--- src/rtl/lsu_ctrl.sv ---
// Load/store unit: turns a core load/store into one handshaked memory access.
// Builds byte lanes, extends load data, and reports misaligned/illegal/timeout faults.
module lsu_ctrl #(
  parameter int DATA_WIDTH = 32,
  parameter int ADDR_WIDTH = 32,
  parameter int TIMEOUT    = 16
) (
  input  logic                    CLK,
  input  logic                    RST,
  input  logic                    MemRead,
  input  logic                    MemWrite,
  input  logic [2:0]              funct3,
  input  logic [ADDR_WIDTH-1:0]   Addr,
  input  logic [DATA_WIDTH-1:0]   WriteData,
  output logic                    Stall,
  output logic                    Done,
  output logic [DATA_WIDTH-1:0]   RDOut,
  output logic                    Fault,
  output logic [1:0]              FaultCode,
  output logic                    mem_req,
  output logic                    mem_we,
  output logic [ADDR_WIDTH-1:0]   mem_addr,
  output logic [DATA_WIDTH/8-1:0] mem_be,
  output logic [DATA_WIDTH-1:0]   mem_wdata,
  input  logic                    mem_ready,
  input  logic                    mem_rvalid,
  input  logic [DATA_WIDTH-1:0]   mem_rdata,
  output logic [1:0]              dbg_state
);

  localparam int NB = DATA_WIDTH / 8;
  localparam int OW = $clog2(NB);
  localparam int CW = $clog2(TIMEOUT + 1);

  // Handshake: mem_req is held while in REQ; the access is accepted on the
  // first rising edge where mem_req && mem_ready. Load data is taken on the
  // first edge in WAIT where mem_rvalid is high; both are ignored elsewhere.
  typedef enum logic [1:0] {
    S_IDLE = 2'd0,
    S_REQ  = 2'd1,
    S_WAIT = 2'd2,
    S_DONE = 2'd3
  } state_t;

  state_t                  state_q, state_d;
  logic [CW-1:0]           cnt_q, cnt_d;
  logic [DATA_WIDTH-1:0]   rd_q, rd_d;
  logic                    fault_q, fault_d;
  logic [1:0]              code_q, code_d;
  logic [ADDR_WIDTH-1:0]   addr_q, addr_d;
  logic [NB-1:0]           be_q, be_d;
  logic [DATA_WIDTH-1:0]   wdata_q, wdata_d;
  logic                    we_q, we_d;
  logic [2:0]              f3_q, f3_d;
  logic [OW-1:0]           off_q, off_d;

  logic                    req_any;
  logic                    legal;
  logic                    misaligned;
  logic [OW-1:0]           off_in;
  logic [NB-1:0]           be_base;
  logic [NB-1:0]           be_new;
  logic [DATA_WIDTH-1:0]   wdata_new;
  logic [DATA_WIDTH-1:0]   shifted;
  logic [DATA_WIDTH-1:0]   load_ext;

  // Request decode: legality, alignment and lane pattern from funct3/Addr.
  always_comb begin
    req_any    = MemRead | MemWrite;
    off_in     = Addr[OW-1:0];
    legal      = 1'b0;
    misaligned = 1'b0;
    be_base    = '0;
    wdata_new  = WriteData;
    if (MemWrite) begin
      legal = (funct3 == 3'b000) || (funct3 == 3'b001) || (funct3 == 3'b010) ||
              ((DATA_WIDTH == 64) && (funct3 == 3'b011));
    end else begin
      legal = (funct3 == 3'b000) || (funct3 == 3'b001) || (funct3 == 3'b010) ||
              (funct3 == 3'b100) || (funct3 == 3'b101) ||
              ((DATA_WIDTH == 64) && ((funct3 == 3'b011) || (funct3 == 3'b110)));
    end
    case (funct3[1:0])
      2'b00: begin
        misaligned = 1'b0;
        be_base    = NB'(1);
        wdata_new  = {NB{WriteData[7:0]}};
      end
      2'b01: begin
        misaligned = Addr[0];
        be_base    = NB'(3);
        wdata_new  = {(NB/2){WriteData[15:0]}};
      end
      2'b10: begin
        misaligned = |Addr[1:0];
        be_base    = NB'(15);
        wdata_new  = {(NB/4){WriteData[31:0]}};
      end
      default: begin
        misaligned = |Addr[2:0];
        be_base    = '1;
        wdata_new  = WriteData;
      end
    endcase
    be_new = be_base << off_in;
  end

  // Load extraction works on the latched lane offset and width code.
  always_comb begin
    shifted  = mem_rdata >> {off_q, 3'b000};
    load_ext = shifted;
    case (f3_q)
      3'b000:  load_ext = DATA_WIDTH'($signed(shifted[7:0]));
      3'b001:  load_ext = DATA_WIDTH'($signed(shifted[15:0]));
      3'b010:  load_ext = DATA_WIDTH'($signed(shifted[31:0]));
      3'b100:  load_ext = DATA_WIDTH'(shifted[7:0]);
      3'b101:  load_ext = DATA_WIDTH'(shifted[15:0]);
      3'b110:  load_ext = DATA_WIDTH'(shifted[31:0]);
      default: load_ext = shifted;
    endcase
  end

  always_comb begin
    state_d = state_q;
    cnt_d   = cnt_q;
    rd_d    = rd_q;
    fault_d = 1'b0;
    code_d  = 2'b00;
    addr_d  = addr_q;
    be_d    = be_q;
    wdata_d = wdata_q;
    we_d    = we_q;
    f3_d    = f3_q;
    off_d   = off_q;
    case (state_q)
      S_IDLE: begin
        if (req_any) begin
          if (!legal) begin
            state_d = S_DONE;
            fault_d = 1'b1;
            code_d  = 2'b11;
          end else if (misaligned) begin
            state_d = S_DONE;
            fault_d = 1'b1;
            code_d  = 2'b01;
          end else begin
            state_d = S_REQ;
            cnt_d   = '0;
            addr_d  = Addr & ~ADDR_WIDTH'(NB - 1);
            be_d    = be_new;
            wdata_d = wdata_new;
            we_d    = MemWrite;
            f3_d    = funct3;
            off_d   = off_in;
          end
        end
      end
      S_REQ: begin
        cnt_d = CW'(cnt_q + 1'b1);
        if (mem_ready) begin
          state_d = we_q ? S_DONE : S_WAIT;
        end else if (cnt_d == CW'(TIMEOUT)) begin
          state_d = S_DONE;
          fault_d = 1'b1;
          code_d  = 2'b10;
        end
      end
      S_WAIT: begin
        cnt_d = CW'(cnt_q + 1'b1);
        if (mem_rvalid) begin
          rd_d    = load_ext;
          state_d = S_DONE;
        end else if (cnt_d == CW'(TIMEOUT)) begin
          state_d = S_DONE;
          fault_d = 1'b1;
          code_d  = 2'b10;
        end
      end
      default: state_d = S_IDLE;
    endcase
  end

  always_ff @(posedge CLK) begin
    if (RST) begin
      state_q <= S_IDLE;
      cnt_q   <= '0;
      rd_q    <= '0;
      fault_q <= 1'b0;
      code_q  <= 2'b00;
      addr_q  <= '0;
      be_q    <= '0;
      wdata_q <= '0;
      we_q    <= 1'b0;
      f3_q    <= 3'b000;
      off_q   <= '0;
    end else begin
      state_q <= state_d;
      cnt_q   <= cnt_d;
      rd_q    <= rd_d;
      fault_q <= fault_d;
      code_q  <= code_d;
      addr_q  <= addr_d;
      be_q    <= be_d;
      wdata_q <= wdata_d;
      we_q    <= we_d;
      f3_q    <= f3_d;
      off_q   <= off_d;
    end
  end

  assign Stall     = ((state_q == S_IDLE) && req_any) || (state_q == S_REQ) || (state_q == S_WAIT);
  assign Done      = (state_q == S_DONE);
  assign Fault     = fault_q;
  assign FaultCode = code_q;
  assign RDOut     = rd_q;
  assign mem_req   = (state_q == S_REQ);
  assign mem_we    = we_q;
  assign mem_addr  = addr_q;
  assign mem_be    = be_q;
  assign mem_wdata = wdata_q;
  assign dbg_state = state_q;

endmodule

--- config.mk ---
export PLATFORM = asap7
export DESIGN_NAME = lsu_ctrl
export DESIGN_NICKNAME = d
export VERILOG_FILES = /design/src/rtl/lsu_ctrl.sv
export SDC_FILE = /design/constraint.sdc
export NUM_CORES = 1
export LEC_CHECK = 0
export BUFFER_PORTS_ARGS = -buffer_cell BUFx2_ASAP7_75t_R
export CAP_MARGIN = 25
export CORE_MARGIN = 1
export CORE_UTILIZATION = 56
export CORNER = BC
export CTS_CLUSTER_DIAMETER = 8
export CTS_CLUSTER_SIZE = 8
export DETAILED_ROUTE_END_ITERATION = 8
export GPL_TIMING_DRIVEN = 1
export PLACE_DENSITY = 0.87
export SLEW_MARGIN = 20
export SYNTH_ARGS = -nofsm -noshare
export SYNTH_HDL_FRONTEND = slang
export SYNTH_SLANG_ARGS = --single-unit
export TNS_END_PERCENT = 10
--- constraint.sdc ---
# times in ps, capacitances in fF
create_clock -name CLK -period 410 [get_ports CLK]
set_clock_uncertainty 15 [all_clocks]
set_input_delay 82 -clock CLK [delete_from_list [all_inputs] [get_ports CLK]]
set_output_delay 82 -clock CLK [all_outputs]
set_load 2 [all_outputs]
# Yosys cells after proc, flatten, opt, wreduce, memory -nomap -nowiden
# Index checks and enable logic that the tools add are counted.
[totals]
regBits = 114
in_bits = 105
out_inout_bits = 109
word_cells = 81
[op_classes]
add_sub_neg = 1
eq_ne = 16
n_shift = 2
mux = 31
n_bitwise = 2
reduce_logical = 18
[op_table]
columns = ["op", "count"]
rows = [
  ["case mux 32 bit (4 select lines)", 1],
  ["case mux 32 bit (2 select lines)", 1],
  ["right shift 32 x 5 -> 32 bit", 1],
  ["two-way mux 2 bit", 11],
  ["two-way mux 5 bit", 3],
  ["equality test 3 bit (second input constant)", 4],
  ["case mux 2 bit (3 select lines)", 2],
  ["case mux 5 bit (2 select lines)", 1],
  ["two-way mux 1 bit", 9],
  ["case mux 4 bit (2 select lines)", 1],
  ["AND reduction 4 bit", 2],
  ["equality test 2 bit (second input constant)", 3],
  ["equality test 3 x 1 -> 1 bit (second input constant)", 2],
  ["zero test 3 bit", 2],
  ["logical OR 1 bit", 6],
  ["!= test 2 bit (second input constant)", 3],
  ["case mux 1 bit (3 select lines)", 2],
  ["adder 5 x 1 -> 5 bit (second input constant)", 1],
  ["equality test 5 bit (second input constant)", 1],
  ["equality test 2 x 1 -> 1 bit (second input constant)", 2],
  ["zero test 2 bit", 2],
  ["OR reduction 2 bit", 2],
  ["<< shifter 4 x 2 -> 4 bit", 1],
  ["equality test 3 x 2 -> 1 bit (second input constant)", 1],
  ["6 further kinds", 6],
]

# Depth between registers and ports, before layout
[depth]
ltp_word = 9
ltp_mapped = 9
mapped_depth_nobuf = 5

# Least setup slack after synthesis
# OpenSTA, ideal clock, no wires.
[synth_timing]
kind = "input-to-reg"
start = "in funct3[0]"
end = "reg be_q[0], in the netlist mem_be[0]"
setup_ps = 15.4
arrival_time_ps = 245.5
path_slack_ps = 134.1
stages = 9
n_path_buf = 4
path_cell_list = "BUFx6f OR2x2 BUFx6f AO22x2 OR3x1 BUFx6f BUFx6f OR4x1 NAND2x1"
[synth_via]
elab_chain_cells = 7
[synth_lines]
columns = ["element", "line_no", "text"]
rows = [
  ["from (decl)", "12", "input logic [2:0] funct3,"],
  ["equality test 3 x 1 -> 1 bit / zero test 3 bit (equally long branches)", "76, 79", ""],
  ["logical OR 1 bit (2 in series)", "76, 79", ""],
  ["logical OR 1 bit", "79", "legal = (funct3 == 3'b000) || (funct3 == 3'b001) || (funct3 == 3'b010) ||"],
  ["logical OR 1 bit", "80", "(funct3 == 3'b100) || (funct3 == 3'b101) ||"],
  ["two-way mux 1 bit", "75", "if (MemWrite) begin"],
  ["AND reduction 4 bit (no source line)", "--", ""],
  ["to (signal assigned)", "191", "be_q <= '0;"],
  ["to (signal assigned)", "203", "be_q <= be_d;"],
  ["to (decl)", "51", "logic [NB-1:0] be_q, be_d;"],
]
# Several ways; a longest one is shown, not always the timed one.
# A chain may end at the register's enable or synchronous reset.

# Worst setup path after layout
[layout_timing]
start = "reg state_q[0], in the netlist dbg_state[0]"
end = "out Stall"
[layout_via]
elab_chain_cells = 4
[layout_lines]
columns = ["element", "line_no", "text"]
rows = [
  ["from (decl)", "45", "state_t state_q, state_d;"],
  ["from (signal assigned)", "197", "state_q <= state_d;"],
  ["zero test 2 bit", "211", "assign Stall = ((state_q == S_IDLE) && req_any) || (state_q == S_REQ) || (state_q == S_WAIT);"],
  ["logical AND 1 bit", "211", ""],
  ["logical OR 1 bit", "211", ""],
  ["logical OR 1 bit *", "211", ""],
  ["to (decl)", "15", "output logic Stall,"],
]
# Mark *: on every way between the ends. The rest lies on a longest branch, timed or not.

==> flow_summary.toml <==
[power_and_ir_drop]
p_total_mw = 1.29
p_sw_mw = 0.328
power_density_nw_per_um2 = 12300
combPwrFrac_pct = 20.5
peakVddDrop_mv = 3.91
p_clk_share_pct = 41.7
power_leakage_nw = 70.1
sw_frac_of_total_pct = 25.5
pwr-share-seq_pct = 37.8
p_int_mw = 0.959

[synth]
yosysWarnings = 1
yosysSeqAreaShare_pct = 39.5
synth_seq_cells = 114
synthCells = 702
syn_avg_cell_area_um2 = 0.120
yosysTopAreaCellShare_pct = 39.5
syn-cell-area_um2 = 84.2
yosys-top-cells-area = "DFFHQNx1 39%, OA211x2 13%, INVx1 6.6%, OR2x2 5.9%, AO21x1 5.8%"
synth_top_cell_by_area = "DFFHQNx1"
ys_types = 25

[die]
die_area_um2 = 203
die_w_um = 14.3
rows = 45
coreArea_um2 = 148
start_util_pct = 56.8
die_h_um = 14.3
io_pins = 214

[place]
place_hpwl_mm = 1.44
port_buffers = 211
routabilityCongestion = 0.588

[grt]
grt_max_degree = 47
grt_pass1_wl_mm = 3.00
grt_overflow = 0
grt.total_usage_pct = 11.4
grt_pass1_vias = 6382

[sta]
final.setup.tns_ps = 0
hold_viol = 0
drv_slew = 0
max_freq_ghz = 3.25
period_needed_ps = 308
finalSetupViolations = 0
whs_ps = 28.3
rsz0062_at_grt = "no"
tightest_slew_ps = 126
min_period_over_period_pct = 75.0
slew_headroom_pct = 60.5

[hold_path]
hold_path.class = "in -> reg"

[clock_network]
clk_latency_ps = 60
root_buffer = "BUFx4"
postCtsHoldBufs = 0
cts_setup_buffers = 0
cts_buffer_depth = 2
tritoncts = "built"
cts_buffers = 17
cts-htree-levels = 4
path_clk_slew_ps = 10
cts_sinks = 114
ctsResizeCount = 0

[setup_path]
crit_path_max_fanout = 9
cp.arrival_ps = 211
crit_path_end_kind = "output pin"
required_ps = 313
critical_path_class = "reg -> out"
setup.worst_path.start_class = "flop"

[layout]
seqCellArea_um2 = 33.2
antennaDiodeCount = 0
area_growth_pct = 24.0
multi_input_area_um2 = 41.1
final_nets = 996
fill_cells = 798
drive_above_1_share_pct = 54.2

[run_status]
outcome = "finished, final reports clean"

[drt]
drt_iter0_markers = 195
ant_nets = 0
avgViaCountPerCell = 6.91
vias = 6866
wl_mm = 1.94
drcViolationCount = 0
post_drt_wl_per_cell_um = 1.96
drt_pre_antenna_iters = 4

[job]
maxCapViolCount = 0
-- path summary, 6_finish.rpt --
kind	startpoint	end	slack (ps)	cells past startpoint
worst max-delay path	dbg_state[0]$_SDFFE_PP0P_	Stall	102	4
worst min-delay path	Addr[1]	mem_be[0]$_SDFFE_PP0P_	28	3
worst max register to register	dbg_state[0]$_SDFFE_PP0P_	mem_be[3]$_SDFFE_PP0P_	149	6
worst min register to register	mem_be[0]$_SDFFE_PP0P_	mem_be[0]$_SDFFE_PP0P_	31	2
-- per-stage QoR --
stage / setup WS (ps) / area (um2) / std cells / util (%)
6_report: 102 / 104 / 993 / 70.5
5_1_grt: 94.0 / 104 / 993 / 70.5
4_1_cts: 102 / 104 / 993 / 70.5
3_5_place_dp: 87.5 / 98.9 / 962 / 66.7
3_3_place_gp: 88.8 / 98.9 / 962 / 66.7
2_1_floorplan: 134 / 84.3 / 703 / -
-- routing by layer --
metal / global-route usage, % / vias to the layer above / part of all wire (%) / routed length [um]
M6: 0 / 0 / 0 / 0
M2: 23.6 / 3520 / 35 / 675
M3: 21.0 / 494 / 46 / 896
M5: 4.88 / 0 / 5.6 / 108
M1: - / 2727 / - / -
M7: 0 / - / 0 / 0
M4: 6.48 / 125 / 13 / 261
-- state kept, by name, summed over array words and instances (netlist names) --
signal,count
RDOut,32
mem_wdata,32
mem_addr,30
cnt_q,5
mem_be,4
f3_q,3
FaultCode,2
dbg_state,2
off_q,2
Fault,1
mem_we,1
-- critical path, stage by stage, from the launching register on --
cell      delay [ps]
DFFHQNx1          58
NOR2x1            32
AO21x1            30
INVx1             11
BUFx2             16
-- placed cells by master, fill, tap and decap left out, types with 7 or more instances in the layout --
| cell | count |
|---|---|
| INVx1 | 126 |
| OAI21x1 | 10 |
| BUFx2 | 212 |
| AO21x1 | 56 |
| AND2x2 | 41 |
| OA21x2 | 43 |
| BUFx3 | 9 |
| AO22x1 | 8 |
| OR3x1 | 7 |
| AO221x1 | 18 |
| NAND2x1 | 29 |
| OR2x2 | 57 |
| BUFx10 | 16 |
| DFFHQNx1 | 114 |
| AND3x1 | 26 |
| NOR2x1 | 12 |
| OA211x2 | 92 |
-- cell usage after synthesis --
cell	count
DFFHQNx1	114
AO32x1	1
AND3x1	26
OR5x1	1
OA21x2	43
AO21x1	56
OAI21x1	10
AO22x1	8
OA211x2	92
AO221x1	18
TIELOx1	1
OR3x1	8
BUFx2	44
NOR2x1	12
NOR3x1	1
OR2x2	57
BUFx6f	7
NAND2x1	29
AO211x2	1
AND5x1	1
OR4x1	2
BUFx3	1
INVx1	127
AO22x2	1
AND2x2	41
-- layout make-up --
cell class,instances,area share [%]
clock buffer,26,4.94
clock inverter,5,0.377
inverter,127,5.33
multi-input combinational,408,39.3
sequential,114,31.8
tap,90,2.51
tie,2,0.0837
timing repair buffer,221,15.6
-- power by group through the flow --
stage	clock, mW	combinational, mW	sequential, mW
floorplan	0	0.200	0.493
global placement	0	0.262	0.498
detailed placement	0	0.263	0.498
CTS	0.539	0.264	0.486
global route	0.554	0.275	0.488
finish	0.537	0.264	0.486
-- logic make-up (layout without fill, tap and decap cells) --
kind of cell / Yosys count / in the layout / share of synthesized area (%)
AOI/OAI and AO/OA: 230 / 230 / 30.1
buffers and inverters: 179 / 379 / 11.7
and+or+nand+nor: 178 / 178 / 18.7
DFF: 114 / 114 / 39.5
other: 1 / 2 / 0.0519
Power figures use the tool's default switching activity.
